$ cat src/rtl/alu_result_stage.sv
// alu_result_stage: 2-entry in-order skid buffer after the ALU result mux.
// Define ALU_RESULT_FLAGS_EN to store zero/negative flags with each entry.
module alu_result_stage #(
  parameter int Bits    = 2,
  parameter int CntBits = 8
) (
  input  logic               clk,
  input  logic               rst_n,
  input  logic               in_valid,
  input  logic [1:0]         in_sel,
  input  logic [Bits-1:0]    in_data,
  output logic               in_ready,
  output logic               out_valid,
  input  logic               out_ready,
  output logic [Bits-1:0]    out_data,
  output logic [1:0]         out_sel,
  output logic               out_zero,
  output logic               out_neg,
  output logic [CntBits-1:0] acc_count
);

  typedef enum logic [1:0] {
    S_EMPTY = 2'd0,
    S_ONE   = 2'd1,
    S_FULL  = 2'd2
  } state_t;

  state_t            r_state;
  state_t            w_next;
  logic              w_push;
  logic              w_pop;
  logic              w_ld_in;
  logic              w_ld_tail;
  logic              w_shift;
  logic [Bits-1:0]   r_h_data;
  logic [Bits-1:0]   r_t_data;
  logic [1:0]        r_h_sel;
  logic [1:0]        r_t_sel;
  logic [CntBits-1:0] r_cnt;

  assign in_ready  = (r_state != S_FULL);
  assign out_valid = (r_state != S_EMPTY);
  assign w_push    = in_valid && in_ready;
  assign w_pop     = out_valid && out_ready;

  // Head takes the input when it is (or becomes) the only entry.
  assign w_ld_in   = ((r_state == S_EMPTY) && w_push) ||
                     ((r_state == S_ONE) && w_push && w_pop);
  assign w_ld_tail = (r_state == S_ONE) && w_push && !w_pop;
  assign w_shift   = (r_state == S_FULL) && w_pop;

  // Occupancy state register.
  always_ff @(posedge clk or negedge rst_n) begin
    if (!rst_n) r_state <= S_EMPTY;
    else        r_state <= w_next;
  end

  // Next occupancy from the two transfer strobes.
  always_comb begin
    w_next = r_state;
    case (r_state)
      S_EMPTY: if (w_push) w_next = S_ONE;
      S_ONE: begin
        if (w_push && !w_pop)      w_next = S_FULL;
        else if (!w_push && w_pop) w_next = S_EMPTY;
      end
      S_FULL:  if (w_pop) w_next = S_ONE;
      default: w_next = S_EMPTY;
    endcase
  end

  // Entry data/tag storage; reset discards anything buffered.
  always_ff @(posedge clk or negedge rst_n) begin
    if (!rst_n) begin
      r_h_data <= '0;
      r_h_sel  <= '0;
      r_t_data <= '0;
      r_t_sel  <= '0;
    end else begin
      if (w_ld_in) begin
        r_h_data <= in_data;
        r_h_sel  <= in_sel;
      end else if (w_shift) begin
        r_h_data <= r_t_data;
        r_h_sel  <= r_t_sel;
      end
      if (w_ld_tail) begin
        r_t_data <= in_data;
        r_t_sel  <= in_sel;
      end
    end
  end

  // Count accepted results, wrapping naturally.
  always_ff @(posedge clk or negedge rst_n) begin
    if (!rst_n)      r_cnt <= '0;
    else if (w_push) r_cnt <= r_cnt + CntBits'(1);
  end

  assign acc_count = r_cnt;
  assign out_data  = out_valid ? r_h_data : '0;
  assign out_sel   = out_valid ? r_h_sel  : '0;

`ifdef ALU_RESULT_FLAGS_EN
  logic w_zero;
  logic w_neg;
  logic r_h_zero;
  logic r_h_neg;
  logic r_t_zero;
  logic r_t_neg;

  assign w_zero = (in_data == '0);
  assign w_neg  = in_data[Bits-1];

  // Flags are captured at acceptance and travel with the entry.
  always_ff @(posedge clk or negedge rst_n) begin
    if (!rst_n) begin
      r_h_zero <= 1'b0;
      r_h_neg  <= 1'b0;
      r_t_zero <= 1'b0;
      r_t_neg  <= 1'b0;
    end else begin
      if (w_ld_in) begin
        r_h_zero <= w_zero;
        r_h_neg  <= w_neg;
      end else if (w_shift) begin
        r_h_zero <= r_t_zero;
        r_h_neg  <= r_t_neg;
      end
      if (w_ld_tail) begin
        r_t_zero <= w_zero;
        r_t_neg  <= w_neg;
      end
    end
  end

  assign out_zero = out_valid && r_h_zero;
  assign out_neg  = out_valid && r_h_neg;
`else
  assign out_zero = 1'b0;
  assign out_neg  = 1'b0;
`endif

endmodule

$ cat config.mk
export PLATFORM = asap7
export DESIGN_NAME = alu_result_stage
export DESIGN_NICKNAME = d
export VERILOG_FILES = /design/src/rtl/alu_result_stage.sv
export SDC_FILE = /design/constraint.sdc
export NUM_CORES = 1
export LEC_CHECK = 0
export BUFFER_PORTS_ARGS = -buffer_cell BUFx2_ASAP7_75t_R
export CAP_MARGIN = 5
export CORE_AREA = 1 1 6 6.2
export CORNER = TC
export DETAILED_ROUTE_END_ITERATION = 16
export DIE_AREA = 0 0 7 7.2
export HOLD_SLACK_MARGIN = 6.0
export PLACE_DENSITY = 0.81
export SYNTH_ARGS = -nofsm -noshare
export SYNTH_HDL_FRONTEND = slang
export SYNTH_SLANG_ARGS = --single-unit
$ cat constraint.sdc
# times in ps, capacitances in fF
create_clock -name clk -period 540 [get_ports clk]
set_input_delay 108 -clock clk [delete_from_list [all_inputs] [get_ports clk]]
set_output_delay 108 -clock clk [all_outputs]
set_load 1 [all_outputs]
Yosys cells after proc, flatten, opt, wreduce, memory -nomap -nowiden

Cells that the tools add are included.

Register bits after elaboration: 18
Input bits: 8
Output and inout bits: 16
Word-level logic and storage cells: 40

$add $sub $neg: 1
Eq/ne operators: 6
Mux-type cells: 11
Reduce and logical (&&, ||, !) cells: 16

Operators with widths:

| kind                                                                   | number |
|---|---|
| 2-bit two-way mux                                                      | 10 |
| 1-bit logical AND                                                      | 9 |
| 8-bit by 1-bit adder with 8-bit output (second input constant)         | 1 |
| 2-bit != test (second input constant)                                  | 3 |
| 2-bit case mux with 3 select lines                                     | 1 |
| 2-bit nonzero test                                                     | 2 |
| 3-bit by 1-bit != test with 1-bit output (second input constant)       | 1 |
| 3-bit AND reduction                                                    | 1 |
| 2-bit by 1-bit equality test with 1-bit output (second input constant) | 1 |
| 2-bit equality test (second input constant)                            | 1 |
| 1-bit logical NOT                                                      | 2 |
| 2-bit logical NOT                                                      | 1 |
| 1-bit logical OR                                                       | 1 |

Depth between registers and ports, before layout

Gate-level depths: netlist of the first run.

Depth in word-level cells: 7
Mapped depth: 6

Least setup slack after synthesis of the first run

No wires, ideal clock.

Kind: input port to flip-flop
From: in in_valid
To: reg r_h_data[0]
Data arrival time: 240.3 ps
Required time: 514.6 ps
Setup slack: 274.4 ps
Stages: 5
Path buffers: 1
Path through: OA211x2 BUFx6f AO21x1 OA211x2 AOI21x1

Longest elaborated chain between the ends: 5
Elaborated cells on any way between the ends: 7
Classes of those cells: 1 x mux; 6 x reduce/logical

Ends and longest elaborated chain:

| what                                                           | line | RTL |
|---|---|---|
| start: declaration                                             | 9    | `input logic in_valid,` |
| 1-bit logical AND *                                            | 43   | `assign w_push = in_valid && in_ready;` |
| 1-bit logical AND (2 in a row)                                 | 48   | `((r_state == S_ONE) && w_push && w_pop);` |
| 1-bit logical OR *                                             | 47   | `assign w_ld_in = ((r_state == S_EMPTY) && w_push) \|\|` |
| 2-bit two-way mux / 2-bit nonzero test (equally long branches) | n/a  |  |
| end signal: assignment                                         | 81   | `r_h_data <= in_data;` |
| end signal: assignment                                         | 84   | `r_h_data <= r_t_data;` |
| end: declaration                                               | 35   | `logic [Bits-1:0] r_h_data;` |

Mark *: on every way between the ends. The rest lies on a longest branch, timed or not.
A chain may end at the register's enable or synchronous reset.

Final worst setup path of the first run

From: reg r_state[1]
To: out in_ready

Longest elaborated chain between the ends: 1

Ends and longest elaborated chain:

| what                     | line | RTL |
|---|---|---|
| start: declaration       | 28   | `state_t r_state;` |
| start signal: assignment | 55   | `else r_state <= w_next;` |
| 2-bit != test            | 41   | `assign in_ready = (r_state != S_FULL);` |
| end: declaration         | 12   | `output logic in_ready,` |

No other way between the ends.

==> impl_metrics.json, run 1 <==
{
  "grt_start_max_net_pins": 19,
  "die_h_um": 7.20,
  "cts_setup_buffers": 0,
  "cts_tree": "done",
  "cp.arrival_ps": 206,
  "startpoint": "r_state[1]$_DFFE_PN0P_",
  "ys_warn_count": 1,
  "finalHoldViolCount": 0,
  "r2r-end": "r_h_sel[1]$_DFFE_PN0P_",
  "cp_max_fo": 6,
  "dp_cells": 164,
  "slowest_stage": "DFFASRHQNx1",
  "crit_path_start_kind": "flip-flop",
  "io_buffers": 21,
  "areaGrowthSynthToFinish_pct": 23.3,
  "cts_resized": 0,
  "whs_endpoint": "r_h_sel[0]$_DFFE_PN0P_",
  "worst_pin_slew_ps": 75.2,
  "p_per_area_nw_per_um2": 9710,
  "track_usage_pct": 6.05,
  "critPathKind": "reg2out",
  "hpwl_um": 182,
  "io_pins": 24,
  "cap_violations": 0,
  "relSlewSlack_pct": 76.5,
  "rows": 18,
  "core_area_sq_um": 24.1,
  "start_util_pct": 57.5,
  "finClkSkew_ps": 3.16,
  "clk_latency_ps": 44,
  "hp-class": "reg2reg",
  "route.detailed.drc": 0,
  "drt_wl_total_um": 222,
  "finalCritPeriodShare_pct": 58.2,
  "cts_root_buf": "BUFx2",
  "drt-pass1-iter-count": 4,
  "peakVddDrop_uv": 4150,
  "yosysSeqAreaShare_pct": 49.2,
  "cts-buffers-inserted": 3,
  "syn_inst": 94,
  "hold_buffers": 0,
  "syn_area_sq_um": 13.9,
  "wl_per_cell_um": 1.32,
  "setup_viol": 0,
  "max_stage_delay_ps": 76,
  "die_area_sq_um": 50.4,
  "whs_path_depth": 1,
  "syn_area_per_cell_sq_um": 0.148,
  "antenna_cells": 0,
  "r2r_setup_slack_ps": 289,
  "min_period_ps": 314,
  "worstPathRequired_ps": 432,
  "min_from": "r_h_sel[0]$_DFFE_PN0P_",
  "rsz0062_at_grt": "false",
  "status": "completed",
  "overflow": 0,
  "grt_pass1_wl_um": 395,
  "gp_congestion": 0.481,
  "crit_chain": "INVx1 -> NAND2x1 -> BUFx2",
  "p_leak_nw": 9.99,
  "regToRegStartpoint": "r_state[0]$_DFFE_PN0P_",
  "drive_gt1_share_pct": 32.6,
  "clkTransAtPathRegs_ps": 31,
  "num_vias": 890,
  "ant_nets": 0,
  "clock-sinks": 18,
  "r2r_cells": 4,
  "fin_nets": 141,
  "synth_seq_cells": 18,
  "max_clock_freq_ghz": 3.18,
  "slew_viol_final": 0,
  "fin_tns_setup_ps": 0,
  "ctsHtreeMaxLevel": 1,
  "cp-end-kind": "output port",
  "clk_path_buf_depth": 2,
  "ys_types": 18,
  "viasPerCell": 5.30,
  "die_w_um": 7,
  "grt_pass1_vias": 917,
  "drtIter0Drc": 7,
  "final_cells": 168
}
==> final cells by class <==
class | count | area, sq um
inverters | 12 | 0.525
repair buffers | 21 | 1.53
tie cells | 20 | 0.875
well taps | 36 | 1.05
flip-flops and latches | 18 | 6.82
clock buffers | 4 | 0.394
multi-input cells | 57 | 5.92
fillers | 131 | 7.03
==> per-stage QoR <==
stage          hold slack [ps]  total power (W)  utilization (%)  cell area, sq um  setup WS (ps)
2_1_floorplan             58.2         0.000126                -              14.7            274
3_3_place_gp              60.0         0.000142             69.3              16.7            246
3_5_place_dp              60.6         0.000144             69.3              16.7            242
4_1_cts                   58.7         0.000167             70.9              17.1            224
5_1_grt                   61.3         0.000173             70.9              17.1            218
6_report                  58.4         0.000166             70.9              17.1            226
==> metal layers <==
layer	wire (um)	global-route usage, %	up-vias
M1	-	-	354
M2	79	12.5	472
M7	0	0	-
M4	20	2.30	13
M5	10	2.07	0
M3	112	12.7	51
M6	0	0	0
==> cell usage in the layout (no fill, tap or decap), drive strengths merged <==
| cell | instances |
|---|---|
| AND2 | 6 |
| AND3 | 2 |
| AND4 | 1 |
| AND5 | 1 |
| AO21 | 7 |
| AO22 | 1 |
| AOI21 | 8 |
| BUF | 25 |
| DFFASRHQN | 18 |
| INV | 12 |
| NAND2 | 6 |
| NOR2 | 13 |
| OA211 | 6 |
| TIEHI | 18 |
| TIELO | 2 |
| XNOR2 | 6 |
==> cells in the mapped netlist <==
library cell,count,area share [%]
BUFx6f,2,2.1
AO21x1,7,4.4
AND2x2,6,3.8
AOI21x1,8,6.7
AND5x1,1,0.84
OA211x2,6,5.0
NAND2x1,6,3.8
AND3x1,2,1.3
AO22x1,1,0.95
AND4x1,1,0.74
INVx1,12,3.8
TIEHIx1,1,0.32
DFFASRHQNx1,18,49
BUFx3,1,0.63
NOR2x1,13,8.2
XNOR2x2,6,6.9
BUFx2,2,1.1
TIELOx1,1,0.32
==> critical path: cells and delay by family (launching register included) <==
| kind | cells | cell delay [ps] |
|---|---|---|
| AND/OR/NAND/NOR | 1 | 30 |
| flip-flops | 1 | 76 |
| buffers and inverters | 2 | 55 |
==> registers in the layout, summed over array words and instances (netlist names) <==
signal	flops
r_t_data	2
acc_count	8
r_h_sel	2
r_h_data	2
r_t_sel	2
r_state	2
==> power breakdown <==
part           internal (W)  leakage [nW]  switching [W]
logic             0.0000353          6.30      0.0000313
registers         0.0000612          3.25      0.0000145
clock network     0.0000119         0.443      0.0000118
total              0.000109          9.99      0.0000576
==> kinds of logic after synthesis <==
kind of cell | share of synthesized area, %
AOI/OAI and AO/OA | 17.1
DFF | 49.2
other | 0.630
xor gates and xnor gates | 6.93
buffers and inverters | 7.56
and+or+nand+nor | 18.6
==> worst max-delay path by stage <==
stage	slack (ps)	to	cells after the start
floorplan	274	r_h_data[0]$_DFFE_PN0P_	5
global placement	246	r_h_data[0]$_DFFE_PN0P_	5
detailed placement	242	r_h_data[1]$_DFFE_PN0P_	5
CTS	224	in_ready	3
global route	218	in_ready	3
finish	226	in_ready	3
(Power assumes the default switching activity.)
==> inputs of run 2 (changes only) <==
--- a/config.mk
+++ b/config.mk
@@ -7,12 +7,12 @@
 export LEC_CHECK = 0
 export BUFFER_PORTS_ARGS = -buffer_cell BUFx2_ASAP7_75t_R
 export CAP_MARGIN = 5
-export CORE_AREA = 1 1 6 6.2
+export CORE_AREA = 1 1 6.5 6.7
 export CORNER = TC
 export DETAILED_ROUTE_END_ITERATION = 16
-export DIE_AREA = 0 0 7 7.2
+export DIE_AREA = 0 0 7.5 7.7
 export HOLD_SLACK_MARGIN = 6.0
-export PLACE_DENSITY = 0.81
+export PLACE_DENSITY = 0.71
 export SYNTH_ARGS = -nofsm -noshare
 export SYNTH_HDL_FRONTEND = slang
 export SYNTH_SLANG_ARGS = --single-unit
==> constraint.sdc (replaced) <==
# times in ps, capacitances in fF
create_clock -name clk -period 270 [get_ports clk]
set_input_delay 54 -clock clk [delete_from_list [all_inputs] [get_ports clk]]
set_output_delay 54 -clock clk [all_outputs]
set_load 1 [all_outputs]
==> impl_metrics.json, run 2 (synthesized netlist as in run 1, its figures left out) <==
{
  "status": "completed",
  "overflow": 0,
  "die_area_sq_um": 57.8,
  "dp_cells": 169,
  "cts_tree": "done",
  "worstPathRequired_ps": 216,
  "rsz0062_at_grt": "false",
  "cap_violations": 0,
  "drt_wl_total_um": 218,
  "r2r_setup_slack_ps": 30,
  "p_per_area_nw_per_um2": 19200,
  "wl_per_cell_um": 1.26,
  "slew_viol_final": 0,
  "grt_pass1_vias": 928,
  "cp-end-kind": "output port",
  "track_usage_pct": 5.02,
  "finalHoldViolCount": 0,
  "power_frac_seq_pct": 45.4,
  "largest_reg_flops": 8,
  "drtIter0Drc": 1,
  "p_sw_w": 0.000114,
  "final_util_pct": 58.9,
  "drive_gt1_share_pct": 33.8,
  "peakVddDrop_uv": 7480,
  "areaGrowthSynthToFinish_pct": 24.9,
  "clk_path_buf_depth": 2,
  "drt-pass1-iter-count": 2,
  "regToRegStartpoint": "r_state[0]$_DFFE_PN0P_",
  "finClkSkew_ps": 3.56,
  "nFillCells": 174,
  "clock-sinks": 18,
  "stdcell_area_sq_um": 17.3,
  "hpwl_um": 174,
  "hp-class": "in2async",
  "finalCritPeriodShare_pct": 95.6,
  "max_clock_freq_ghz": 3.87,
  "grt_pass1_wl_um": 381,
  "clockPowerShare_pct": 14.7,
  "num_vias": 895,
  "crit_chain": "AND2x2 -> NOR2x1 -> BUFx2",
  "ant_nets": 0,
  "io_buffers": 21,
  "rows": 20,
  "grt_start_max_net_pins": 19,
  "mostFrequentLayoutCells": "BUFx2 (24), DFFASRHQNx1 (18), TIEHIx1 (18), NOR2x1 (13), INVx1 (11)",
  "die_w_um": 7.50,
  "cp_max_fo": 7,
  "route.detailed.drc": 0,
  "clk_latency_ps": 45,
  "fin_nets": 142,
  "switching_share_pct": 34.4,
  "r2r-end": "acc_count[7]$_DFFE_PN0P_",
  "core_area_sq_um": 29.5,
  "antenna_cells": 0,
  "startpoint": "r_state[0]$_DFFE_PN0P_",
  "io_pins": 24,
  "ctsHtreeMaxLevel": 1,
  "cts_root_buf": "BUFx2",
  "p_leak_nw": 10.1,
  "slowest_stage": "DFFASRHQNx1",
  "worst_pin_slew_ps": 78.7,
  "fin_tns_setup_ps": 0,
  "setup_viol": 0,
  "max_stage_delay_ps": 85,
  "gp_congestion": 0.487,
  "cts-buffers-inserted": 3,
  "cp.arrival_ps": 204,
  "crit_end": "out_data[0]",
  "relSlewSlack_pct": 75.4,
  "fin_ws_ps": 11.8,
  "crit_path_start_kind": "flip-flop",
  "pre_cts_slack_ps": 35.3,
  "placed_cell_area_sq_um": 16.9,
  "start_util_pct": 47.1,
  "power_frac_comb_pct": 40.0,
  "cts_setup_buffers": 0,
  "r2r_cells": 4,
  "p_int_w": 0.000218,
  "critPathKind": "reg2out",
  "layout_commonest_cell": "BUFx2",
  "die_h_um": 7.70,
  "min_period_ps": 258,
  "clkTransAtPathRegs_ps": 32,
  "final_cells": 173,
  "viasPerCell": 5.17
}
## run 2: cell types whose count changed in the layout (fill, tap and decap cells not counted), sizes merged
cell  delta
BUF      +1
## run 2: cell type report
type / instances / area, sq um / share of cell area, %
clock buffers: 4 / 0.394 / 2.27
tie cells: 20 / 0.875 / 5.05
inverters: 12 / 0.539 / 3.11
repair buffers: 22 / 1.62 / 9.34
flip-flops and latches: 18 / 6.82 / 39.4
well taps: 40 / 1.17 / 6.73
multi-input cells: 57 / 5.92 / 34.1
## run 2: layer usage
| layer | up-vias | wire, um | global-route usage, % |
|---|---|---|---|
| M1 | 356 | - | - |
| M2 | 480 | 81 | 10.2 |
| M3 | 40 | 108 | 10.3 |
| M4 | 19 | 15 | 1.77 |
| M5 | 0 | 13 | 2.37 |
| M6 | 0 | 0 | 0 |
| M7 | - | 0 | 0 |
## run 2: power by group through the flow
stage / clock network [W] / registers, W / logic, W
after floorplan: 0 / 0.000149 / 0.000103
after global placement: 0 / 0.000153 / 0.000133
after detailed placement: 0 / 0.000153 / 0.000134
after CTS: 0.0000493 / 0.000151 / 0.000134
after global routing: 0.0000515 / 0.000154 / 0.000141
final: 0.0000488 / 0.000151 / 0.000133
## run 2: worst max-delay path: cells and delay by family (launching register included)
kind / cells / cell delay (ps)
buf+inv: 1 / 20
flops: 1 / 85
simple gates: 2 / 53
## run 2: worst min path at each step
stage                                       start                       end  slack (ps)  depth (start not counted)
after global routing                        rst_n  acc_count[6]$_DFFE_PN0P_          11                          1
final                                       rst_n  acc_count[6]$_DFFE_PN0P_          11                          1
after floorplan                             rst_n  acc_count[0]$_DFFE_PN0P_          33                          0
after global placement    r_h_data[1]$_DFFE_PN0P_   r_h_data[1]$_DFFE_PN0P_          60                          1
after CTS                                   rst_n  acc_count[6]$_DFFE_PN0P_          11                          1
after detailed placement  r_h_data[1]$_DFFE_PN0P_   r_h_data[1]$_DFFE_PN0P_          60                          1
## run 2: repair_timing
action                                  CTS  global route
gates resized for setup                   0             1
hold buffers                              0             0
endpoints found under the setup margin    0             1
## run 2: per-stage QoR
stage / total power (W) / hold slack [ps]
final: 0.000332 / 10.7
after global routing: 0.000346 / 11.3
after CTS: 0.000335 / 11.5
after detailed placement: 0.000287 / 60.3
after global placement: 0.000286 / 59.9
after floorplan: 0.000252 / 32.8
